`src/rtl/mem_arb_pkg.sv`:
```
// mem_arb_pkg: shared types and constants for the two-requester memory arbiter
package mem_arb_pkg;
  localparam int DATA_W = 16;
  localparam int CNT_W = 2;
  localparam logic REQ_CPU = 1'b0;
  localparam logic REQ_AUX = 1'b1;
  typedef enum logic [1:0] {IDLE = 2'd0, ISSUE = 2'd1, WAIT = 2'd2, RESP = 2'd3} state_t;
endpackage

```
`src/rtl/mem_arb_pick.sv`:
```
// mem_arb_pick: combinational winner select; round robin when MEM_ARB_ROUND_ROBIN_EN is defined, fixed priority otherwise
module mem_arb_pick
  import mem_arb_pkg::*;
(
  input  logic [1:0] req,
  input  logic       ptr,
  output logic       win,
  output logic       any_req
);
  assign any_req = |req;
`ifdef MEM_ARB_ROUND_ROBIN_EN
  // ptr names the requester favoured on a tie, i.e. the one not granted last
  assign win = &req ? ptr : (req[1] ? REQ_AUX : REQ_CPU);
`else
  logic unused_ptr;
  assign unused_ptr = ptr;
  assign win = req[0] ? REQ_CPU : REQ_AUX;
`endif
endmodule

```
`src/rtl/mem_arbiter.sv`:
```
// mem_arbiter: grants one of two requesters access to a single-port memory, one transaction in flight
// Tie policy selected by MEM_ARB_ROUND_ROBIN_EN (round robin) or fixed priority to requester 0 when undefined
module mem_arbiter
  import mem_arb_pkg::*;
#(
  parameter int READ_LATENCY = 1
) (
  input  logic              clk,
  input  logic              reset,
  input  logic              req0,
  input  logic              req1,
  input  logic              we0,
  input  logic              we1,
  input  logic [DATA_W-1:0] addr0,
  input  logic [DATA_W-1:0] addr1,
  input  logic [DATA_W-1:0] wdata0,
  input  logic [DATA_W-1:0] wdata1,
  output logic              gnt0,
  output logic              gnt1,
  output logic              rvalid0,
  output logic              rvalid1,
  output logic [DATA_W-1:0] rdata,
  output logic              busy,
  output logic [DATA_W-1:0] mem_address,
  output logic              mem_read_enable,
  output logic              mem_write_enable,
  output logic [DATA_W-1:0] mem_data_in,
  input  logic [DATA_W-1:0] mem_data_out
);
  localparam logic [CNT_W-1:0] CNT_LOAD = CNT_W'(READ_LATENCY - 1);
  state_t state, state_nx;
  logic win, win_q, any_req, we_q, ptr, take;
  logic [CNT_W-1:0] cnt;
  mem_arb_pick u_pick (.req({req1, req0}), .ptr(ptr), .win(win), .any_req(any_req));
  assign take = (state == IDLE) && any_req;
  always_ff @(posedge clk or posedge reset)
    if (reset) state <= IDLE;
    else state <= state_nx;
  always_comb begin
    state_nx = (state == IDLE)  ? (any_req ? ISSUE : IDLE) :
               (state == ISSUE) ? (we_q ? IDLE : WAIT) :
               (state == WAIT)  ? ((cnt == '0) ? RESP : WAIT) : IDLE;
  end
  always_ff @(posedge clk or posedge reset) begin
    if (reset) begin
      win_q       <= 1'b0;
      we_q        <= 1'b0;
      mem_address <= '0;
      mem_data_in <= '0;
      rdata       <= '0;
      cnt         <= '0;
    end else begin
      if (take) begin
        win_q       <= win;
        we_q        <= win ? we1 : we0;
        mem_address <= win ? addr1 : addr0;
        if (win ? we1 : we0) mem_data_in <= win ? wdata1 : wdata0;
      end
      if (state == ISSUE) cnt <= CNT_LOAD;
      else if (state == WAIT) cnt <= cnt - 1'b1;
      if (state == WAIT && cnt == '0) rdata <= mem_data_out;
    end
  end
`ifdef MEM_ARB_ROUND_ROBIN_EN
  always_ff @(posedge clk or posedge reset)
    if (reset) ptr <= REQ_CPU;
    else if (take) ptr <= ~win;
`else
  assign ptr = REQ_CPU;
`endif
  always_comb begin
    gnt0             = (state == ISSUE) && (win_q == REQ_CPU);
    gnt1             = (state == ISSUE) && (win_q == REQ_AUX);
    mem_read_enable  = (state == ISSUE) && !we_q;
    mem_write_enable = (state == ISSUE) && we_q;
    rvalid0          = (state == RESP) && (win_q == REQ_CPU);
    rvalid1          = (state == RESP) && (win_q == REQ_AUX);
    busy             = state != IDLE;
  end
endmodule

```
`config.mk`:
```
export PLATFORM = asap7
export DESIGN_NAME = mem_arbiter
export DESIGN_NICKNAME = d
export VERILOG_FILES = /design/src/rtl/mem_arb_pkg.sv /design/src/rtl/mem_arb_pick.sv /design/src/rtl/mem_arbiter.sv
export SDC_FILE = /design/constraint.sdc
export NUM_CORES = 1
export LEC_CHECK = 0
export BUFFER_PORTS_ARGS = -buffer_cell BUFx2_ASAP7_75t_R
export CORE_AREA = 2 2 12 12.2
export CORNER = BC
export CTS_CLUSTER_SIZE = 25
export DETAILED_ROUTE_END_ITERATION = 7
export DIE_AREA = 0 0 14 14.2
export PLACE_DENSITY = 0.77
export SYNTH_ARGS = -nofsm -noshare
export SYNTH_HDL_FRONTEND = slang
export SYNTH_SLANG_ARGS = --single-unit
```
`constraint.sdc`:
```
# times in ps, capacitances in fF
create_clock -name clk -period 160 [get_ports clk]
set_input_delay 0 -clock clk [delete_from_list [all_inputs] [get_ports clk]]
set_output_delay 0 -clock clk [all_outputs]
set_load 1 [all_outputs]
```
`asap7_excerpts/config.mk`:
```
# From asap7/config.mk (excerpt)
# A value set with ?= is a default, which the design's own settings replace.
export DONT_USE_CELLS          = *x1p*_ASAP7* *xp*_ASAP7*
export DONT_USE_CELLS          += SDF* ICG*
export PLACE_DENSITY ?= 0.60
export MIN_ROUTING_LAYER       ?= M2
export MIN_CLK_ROUTING_LAYER   ?= M4
export MAX_ROUTING_LAYER       ?= M7
```
`asap7_excerpts/tech.lef`:
```
# From asap7/lef/asap7_tech_1x_201209.lef (excerpt)
LAYER M1
  TYPE ROUTING ;
  DIRECTION VERTICAL ;
  PITCH 0.036 ;
  WIDTH 0.018 ;
END M1
LAYER M2
  TYPE ROUTING ;
  DIRECTION HORIZONTAL ;
  WIDTH 0.018 ;
  PITCH 0.045 0.036 ;
END M2
LAYER M3
  TYPE ROUTING ;
  DIRECTION VERTICAL ;
  PITCH 0.036 ;
  WIDTH 0.018 ;
END M3
LAYER M4
  TYPE ROUTING ;
  DIRECTION HORIZONTAL ;
  PITCH 0.048 ;
  WIDTH 0.024 ;
END M4
LAYER M5
  TYPE ROUTING ;
  DIRECTION VERTICAL ;
  PITCH 0.048 ;
  WIDTH 0.024 ;
END M5
LAYER M6
  TYPE ROUTING ;
  DIRECTION HORIZONTAL ;
  PITCH 0.064 ;
  WIDTH 0.032 ;
END M6
LAYER M7
  TYPE ROUTING ;
  DIRECTION VERTICAL ;
  PITCH 0.064 ;
  WIDTH 0.032 ;
  TYPE ROUTING ;
  DIRECTION VERTICAL ;
END M7
# From asap7/lef/asap7sc7p5t_28_R_1x_220121a.lef (excerpt)
SITE asap7sc7p5t
  CLASS CORE ;
  SIZE 0.054 BY 0.270 ;
END asap7sc7p5t
```
`asap7_excerpts/setRC.tcl`:
```
# From asap7/setRC.tcl (excerpt)
# Resistance in kohm and capacitance in fF, per um of wire. Final timing uses extracted values instead.
set_layer_rc -layer M2 -resistance 4.62311E-02 -capacitance 1.84542E-01
set_layer_rc -layer M3 -resistance 3.63251E-02 -capacitance 1.53955E-01
set_layer_rc -layer M4 -resistance 2.03083E-02 -capacitance 1.89434E-01
set_layer_rc -layer M5 -resistance 1.93005E-02 -capacitance 1.71593E-01
set_layer_rc -layer M6 -resistance 1.18619E-02 -capacitance 1.76146E-01
set_layer_rc -layer M7 -resistance 1.25311E-02 -capacitance 1.47030E-01
set_wire_rc -signal -resistance 3.23151E-02 -capacitance 1.73323E-01
set_wire_rc -clock -resistance 5.13971E-02 -capacitance 1.44549E-01
```
`asap7_excerpts/cells.lib`:
```
/* An excerpt, not the whole library; the values are those that the flow read. Cells: for some kinds
   of gate, the type with the most total area after synthesis. Some cells of the worst setup path
   after layout are included. Some of that path's arcs have their delay table, in full. Further
   tables are examples, with their first few index points only. All files have the units and
   conditions of the first. Other cells, attributes and tables are omitted. */
/* asap7/lib/NLDM/asap7sc7p5t_AO_RVT_FF_nldm_211120.lib.gz */
library (asap7sc7p5t_AO_RVT_FF_nldm_211120) {
  delay_model : table_lookup;
  capacitive_load_unit (1,ff);
  leakage_power_unit : "1pW";
  time_unit : "1ps";
  voltage_unit : "1V";
  nom_temperature : 0;
  nom_voltage : 0.77;
  operating_conditions (PVT_0P77V_0C) {
    process : 1;
    temperature : 0;
    voltage : 0.77;
  }
  cell (AOI21x1_ASAP7_75t_R) {
    area : 0.11664;
    leakage_power () {
      value : 80.7926;
    }
    pin (Y) {
      direction : output;
      function : "(!A1 * !B) + (!A2 * !B)";
      max_capacitance : 23.04;
    }
    pin (A1) {
      direction : input;
      capacitance : 1.23979;
    }
    pin (A2) {
      direction : input;
      capacitance : 1.08977;
    }
    pin (B) {
      direction : input;
      capacitance : 1.24162;
    }
  }
}
/* asap7/lib/NLDM/asap7sc7p5t_INVBUF_RVT_FF_nldm_220122.lib.gz */
library (asap7sc7p5t_INVBUF_RVT_FF_nldm_211120) {
  lu_table_template (delay_template_7x7_x1) {
    variable_1 : input_net_transition;
    variable_2 : total_output_net_capacitance;
  }
  power_lut_template (power_template_7x7_x1) {
    variable_1 : input_transition_time;
    variable_2 : total_output_net_capacitance;
  }
  cell (INVx1_ASAP7_75t_R) {
    area : 0.04374;
    leakage_power () {
      value : 32.6162;
    }
    pin (Y) {
      direction : output;
      function : "!A";
      max_capacitance : 46.08;
      internal_power () {
        related_pin : "A";
        rise_power (power_template_7x7_x1) {
          index_1 ("5, 10");
          index_2 ("0.72, 1.44, 2.88");
          values ( \
            "0.156114, 0.160783, 0.164614", \
            "0.150311, 0.153121, 0.155965" \
          );
        }
      }
    }
    pin (A) {
      direction : input;
      capacitance : 0.683716;
    }
  }
  cell (INVx6_ASAP7_75t_R) {
    area : 0.11664;
    pin (Y) {
      direction : output;
      function : "!A";
      max_capacitance : 368.64;
      timing () {
        related_pin : "A";
        timing_sense : negative_unate;
        timing_type : combinational;
        cell_fall (delay_template_7x7_x1) {
          index_1 ("5, 10, 20, 40, 80, 160, 320");
          index_2 ("5.76, 11.52, 23.04, 46.08, 92.16, 184.32, 368.64");
          values ( \
            "5.25923, 7.54558, 12.1706, 21.2381, 39.4005, 75.7001, 148.283", \
            "6.56404, 9.11547, 13.6997, 22.7737, 41.0321, 77.1769, 149.725", \
            "8.30547, 11.6861, 16.925, 26.0873, 44.2612, 80.4318, 152.933", \
            "10.4255, 14.952, 21.8546, 32.4098, 50.4768, 86.7241, 159.118", \
            "12.9599, 18.9904, 28.2616, 42.1394, 63.324, 99.651, 172.202", \
            "15.8045, 23.828, 36.2248, 54.9012, 82.6565, 125.301, 197.909", \
            "18.2501, 29.0229, 45.5767, 70.5255, 107.816, 163.321, 248.183" \
          );
        }
      }
    }
    pin (A) {
      direction : input;
      capacitance : 3.86653;
    }
  }
}
/* asap7/lib/NLDM/asap7sc7p5t_SIMPLE_RVT_FF_nldm_211120.lib.gz */
library (asap7sc7p5t_SIMPLE_RVT_FF_nldm_250407) {
  lu_table_template (delay_template_7x7) {
    variable_1 : input_net_transition;
    variable_2 : total_output_net_capacitance;
  }
  cell (AND3x1_ASAP7_75t_R) {
    area : 0.08748;
    pin (Y) {
      direction : output;
      function : "(A * B * C)";
      max_capacitance : 46.08;
      timing () {
        related_pin : "C";
        timing_sense : positive_unate;
        timing_type : combinational;
        cell_fall (delay_template_7x7) {
          index_1 ("5, 10, 20, 40, 80, 160, 320");
          index_2 ("0.72, 1.44, 2.88, 5.76, 11.52, 23.04, 46.08");
          values ( \
            "11.4215, 13.3751, 16.9057, 23.6723, 37.0274, 63.6743, 116.904", \
            "13.1027, 15.0537, 18.5917, 25.3606, 38.7264, 65.3638, 118.613", \
            "15.9746, 17.9579, 21.5274, 28.2997, 41.6746, 68.3109, 121.508", \
            "20.0091, 22.0642, 25.6933, 32.5355, 45.9396, 72.5796, 125.792", \
            "25.5281, 27.711, 31.4229, 38.2771, 51.6962, 78.3985, 131.616", \
            "33.1798, 35.5966, 39.5165, 46.4319, 59.8208, 86.5019, 139.816", \
            "44.1841, 46.9954, 51.2825, 58.402, 71.8316, 98.5371, 151.861" \
          );
        }
      }
    }
    pin (A) {
      direction : input;
      capacitance : 0.653322;
    }
    pin (B) {
      direction : input;
      capacitance : 0.612447;
    }
    pin (C) {
      direction : input;
      capacitance : 0.645417;
    }
  }
  cell (NAND2x1_ASAP7_75t_R) {
    area : 0.08748;
    cell_leakage_power : 73.0228;
    leakage_power () {
      value : 73.0228;
    }
    pin (Y) {
      direction : output;
      function : "(!A) + (!B)";
      max_capacitance : 46.08;
    }
    pin (A) {
      direction : input;
      capacitance : 1.07898;
    }
    pin (B) {
      direction : input;
      capacitance : 1.08055;
    }
  }
}
/* asap7/lib/NLDM/asap7sc7p5t_SEQ_RVT_FF_nldm_220123.lib */
library (asap7sc7p5t_SEQ_RVT_FF_nldm_220123) {
  lu_table_template (delay_template_7x7) {
    variable_1 : input_net_transition;
    variable_2 : total_output_net_capacitance;
  }
  power_lut_template (passive_power_template_7x1) {
    variable_1 : input_transition_time;
  }
  cell (DFFASRHQNx1_ASAP7_75t_R) {
    area : 0.37908;
    leakage_power () {
      value : 190.671;
    }
    pin (QN) {
      direction : output;
      function : "IQN";
      max_capacitance : 46.08;
      timing () {
        related_pin : "CLK";
        timing_sense : non_unate;
        timing_type : rising_edge;
        cell_rise (delay_template_7x7) {
          index_1 ("5, 10, 20, 40, 80, 160, 320");
          index_2 ("0.72, 1.44, 2.88, 5.76, 11.52, 23.04, 46.08");
          values ( \
            "36.9439, 40.4758, 46.3054, 55.9834, 72.4464, 103.23, 163.707", \
            "38.459, 42.001, 47.8334, 57.5094, 74.0094, 104.727, 165.441", \
            "41.1668, 44.7092, 50.5411, 60.2201, 76.7139, 107.432, 168.159", \
            "45.1073, 48.6359, 54.4694, 64.1477, 80.6348, 111.372, 172.001", \
            "50.24, 53.786, 59.6159, 69.2883, 85.7843, 116.456, 177.253", \
            "56.9003, 60.432, 66.263, 75.9417, 92.3965, 123.158, 183.723", \
            "64.9872, 68.507, 74.3301, 83.9773, 100.474, 131.281, 191.669" \
          );
        }
      }
    }
    pin (CLK) {
      direction : input;
      capacitance : 0.503152;
      internal_power () {
        when : "(!D * !RESETN * !SETN * !QN)";
        rise_power (passive_power_template_7x1) {
          index_1 ("5, 10, 20");
          values ( \
            "0.3345, 0.32966, 0.324972" \
          );
        }
      }
    }
    pin (D) {
      direction : input;
      capacitance : 0.623429;
    }
    pin (RESETN) {
      direction : input;
      capacitance : 0.802909;
    }
    pin (SETN) {
      direction : input;
      capacitance : 1.16446;
    }
    ff (IQN,IQNN) {
      clear : "!SETN";
      clocked_on : "CLK";
      next_state : "!D";
      preset : "!RESETN";
    }
  }
}
```
== Cells and area after synthesis, for the excerpt's cell types ==
{| class="wikitable"
|+ Cells by type
! cell type !! number !! area (sq um)
|-
| DFFASRHQNx1 || 54 || 20.470
|-
| INVx1 || 88 || 3.849
|-
| AOI21x1 || 32 || 3.732
|-
| NAND2x1 || 37 || 3.237
|-
| AND3x1 || 22 || 1.925
|-
| INVx6 || 1 || 0.117
|-
| types not in the excerpt (18) || 101 || 9.958
|-
| all cells || 335 || 43.288
|}

== Worst setup path after layout, arc by arc ==
Extracted parasitics: loads include the wires, and delays are computed at the effective capacitance, not at the whole load.

* Path type: flip-flop to flip-flop
* Clock arrival at the launching flip-flop: 43.4 ps

{| class="wikitable"
|+ Arc by arc
! cell type !! timing arc !! edges !! input wire delay (ps) !! input transition (ps) !! fanout !! output load (fF) !! cell delay (ps)
|-
| DFFASRHQNx1 || CLK to QN || rise to rise || 0.0 || 37.4 || 3 || 2.33 || 51.7
|-
| BUFx3 || A to Y || rise to rise || 0.1 || 24.2 || 1 || 1.34 || 16.4
|-
| AND2x4 || B to Y || rise to rise || 0.1 || 6.6 || 5 || 6.96 || 17.8
|-
| INVx6 || A to Y || rise to fall || 0.3 || 14.7 || 5 || 4.92 || 6.7
|-
| OR3x2 || A to Y || fall to fall || 0.6 || 8.4 || 8 || 6.48 || 31.5
|-
| AND3x1 || C to Y || fall to fall || 1.6 || 25.0 || 1 || 1.71 || 19.5
|-
| AOI21x1 || B to Y || fall to rise || 0.3 || 11.4 || 1 || 0.89 || 9.8
|}

* Data arrival time: 200.0 ps
* Required time: 189.7 ps
* Setup slack: -10.3 ps

==> metrics.txt <==
register area share after synthesis=around 47%; Synth area leaders=DFFASRHQNx1, INVx1, AOI21x1, NAND2x1, AND3x1; width of the die=14 µm; share of the synthesized area in the top cell type=a little under half; die footprint=198.8 µm²; WP buf/inv=2; Longest Clk Path Bufs=2; crit path capture type=flip-flop; Leakage=41.65 nW; dpl cells=597; maxcap violations=0; post-synthesis xor/xnor area fraction=0.3705%; Antenna Nets Post-Route=0; final worst setup slack=-10.25 ps; hpwl dp=around 900 µm; Simple-Gate Fraction of Synth Area=17.04%; largest net degree at the start of global routing=55; drt first pass iters=4; CP delay by family, top=simple AND/OR/NAND/NOR gates; setup TNS=-268.1 ps; Layout fillers=423; Crit Path Category=reg -> reg; Max FO, Critical Path=8; Non-Filler Instances=841; largest family of logic cells by synthesized area=compound AO/OA/AOI/OAI gates; FMAX=5874 MHz; worst slew pin tran=128.3 ps; Hold Vio Cnt, Final=0; area occupied by multi-input gates=17.67 µm²; RSZ-0062 raised after global routing=yes; relative contribution of sequential cells to total power=35.3%; gr usage total=7.938%; via count=4798; max-slew violations=0; Ports=141; TritonCTS clock tree=done; master of the slowest instance on the critical path=DFFASRHQNx1; failing checks=setup timing; Adder-Cell Fraction of Synth Area=0%; Iter 0 DRT Violations=96; H-tree levels=2; Final setup viols=51; Port-buffer cells=140; row cnt=37; Synth Register Bits=54; count of distinct cell types in the synthesized netlist=24; drt total wl=1.570 mm; root buffer selected by CTS=BUFx2; GRT Residual Overflow=0; Final #Nets=around 850; Worst VDD drop=13.74 mV; Avg Inst Size Synth=0.1292 µm²; Worst-Skew Late Latency=43 ps; vias in the first global route=4161; CP Cell Sequence=BUFx3 > AND2x4 > INVx6 > OR3x2 > AND3x1 > AOI21x1; crit path DAT=200 ps; switch share=between 30% and 40%; clock network fraction of total power=8.3%; Rel. slew slack=between 50% and 60%; Initial Utilization=between 40% and 50%; Die H=14.20 µm; Psw=1.168 mW; synthesized area=between 40 and 50 µm²; Power Density=41330 mW/mm²; Core Area=a little under 100 µm²; first-pass GRT wire length=approximately 2.0 mm; Residual DRC=0; Clock transition at path regs=approximately 37 ps; TritonCTS Sinks=54; Num CTS Buffers=5; Storage cell area=20.47 µm²; combinational share of power=56.4%; Worst Clk Skew=5.352 ps; period utilisation layout=106.4%; Layout area overhead=77.87%; Compound-Gate Fraction of Synth Area=22.09%; worst path required time=about 190 ps; Int Pwr=2.014 mW; yosys warns=1; min cycle time layout=170.3 ps; cells after synthesis=335; type of the tightest min-delay check=in -> reg; fraction of layout cells with a size suffix above 1=58.41%; average wire per standard cell=1.867 µm; Placer Congestion=0.5458; Vias per Instance=5.705; CP Launch Type=flip-flop; cell taking the most area after synthesis=DFFASRHQNx1; Worst path max stage delay=52 ps; outcome=finished with violations; number of diodes=0
[metal layers]
metal	global-route usage, %	part of all wire (%)	wire length [µm]	vias to the layer above
M7	0	0	0	-
M1	-	-	-	1842
M5	1.856	4.9	77	0
M2	15.08	29	459	2458
M3	16.40	50	786	425
M6	0	0	0	0
M4	5.499	16	246	73
[what timing repair did]
item	CTS	global route
setup endpoints to repair	39	56
pin swaps	6	4
hold endpoints to repair	104	91
gates cloned	5	1
hold buffers	126	87
resized for setup	22	13
setup buffers	13	5
[final timing paths]
path                                     start              end  slack, ps  depth (start not counted)
worst min-delay path                  addr1[2]   mem_address[2]          3                          6
worst max-delay path                  state[0]  mem_data_in[14]        -10                          6
max in group asynchronous                reset         state[1]        113                          5
worst min register to register  mem_address[4]   mem_address[4]         40                          1
worst max register to register        state[0]  mem_data_in[14]        -10                          6
min in group asynchronous                reset   mem_data_in[1]          6                          5
[cell usage after synthesis]
master and count:
INVx1 88, DFFASRHQNx1 54, NAND2x1 37, AOI21x1 32, AND3x1 22, AO21x1 19
OA21x2 18, NOR2x1 16, OA211x2 16, BUFx2 11, BUFx3 5, AO32x1 2
BUFx6f 2, OAI21x1 2, OR3x1 2, AND2x4 1, BUFx8 1, INVx6 1
NOR2x2 1, OR2x4 1, OR3x2 1, OR3x4 1, TIEHIx1 1, XOR2x2 1
[flip-flops by register name (all words and copies together), names as in the netlist]
name / cells
rdata: 16
state: 2
cnt: 2
mem_address: 16
win_q: 1
we_q: 1
mem_data_in: 16
[kinds of logic after synthesis]
| kind of cell | Yosys count |
|---|---|
| DFF | 54 |
| xor gates and xnor gates | 1 |
| AOI/OAI and AO/OA | 89 |
| and+or+nand+nor | 82 |
| buffers and inverters | 108 |
| other | 1 |
[through the flow]
| stage | hold WS [ps] | utilization [%] | power [mW] | cell area (µm²) | setup slack, ps |
|---|---|---|---|---|---|
| global placement | 16.52 | 58.09 | 2.525 | 57.66 | -1.397 |
| floorplan | 4.883 | - | 2.090 | 45.77 | -4.916 |
| CTS | -21.30 | 70.30 | 3.036 | 69.78 | -7.820 |
| global route | 1.964 | 77.57 | 3.297 | 77.00 | -15.46 |
| finish | 2.747 | 77.57 | 3.183 | 77.00 | -10.25 |
| detailed placement | 16.67 | 58.09 | 2.550 | 57.66 | -3.425 |
[power groups by stage]
stage,logic (mW),clock network (mW),registers (mW)
after floorplan,0.988,0,1.10
after detailed placement,1.42,0,1.13
after global placement,1.40,0,1.13
after CTS,1.66,0.263,1.11
after global routing,1.88,0.277,1.14
final,1.80,0.263,1.12
[cell type report]
cell class	instances	share of cell area, %
clock buffer	7	0.8710
multi-input combinational	174	22.95
clock inverter	1	0.1326
sequential	54	26.59
tie	54	3.068
inverter	89	5.245
tap	74	2.802
timing repair buffer	388	38.35
[worst reg2reg max path: cells and delay by family (launching register included)]
kind / cells / stage delay [ps]
compound gates: 1 / 10
buf+inv: 2 / 24
simple gates: 3 / 71
flops: 1 / 52
[layout by cell type, fill, tap and decap left out, types with 2 or more instances in the layout]
cell / n
NAND2x2: 5
NOR2x1: 16
INVx1: 85
OR3x2: 3
TIEHIx1: 54
DFFASRHQNx1: 54
AO32x1: 2
AND3x1: 22
AO21x1: 19
OA21x2: 19
OA211x2: 16
AOI21x1: 32
BUFx4f: 4
BUFx3: 28
INVx3: 2
BUFx6f: 9
OAI21x1: 2
BUFx2: 353
NAND2x1: 32
Note: power is estimated with default switching activity, not from simulation.
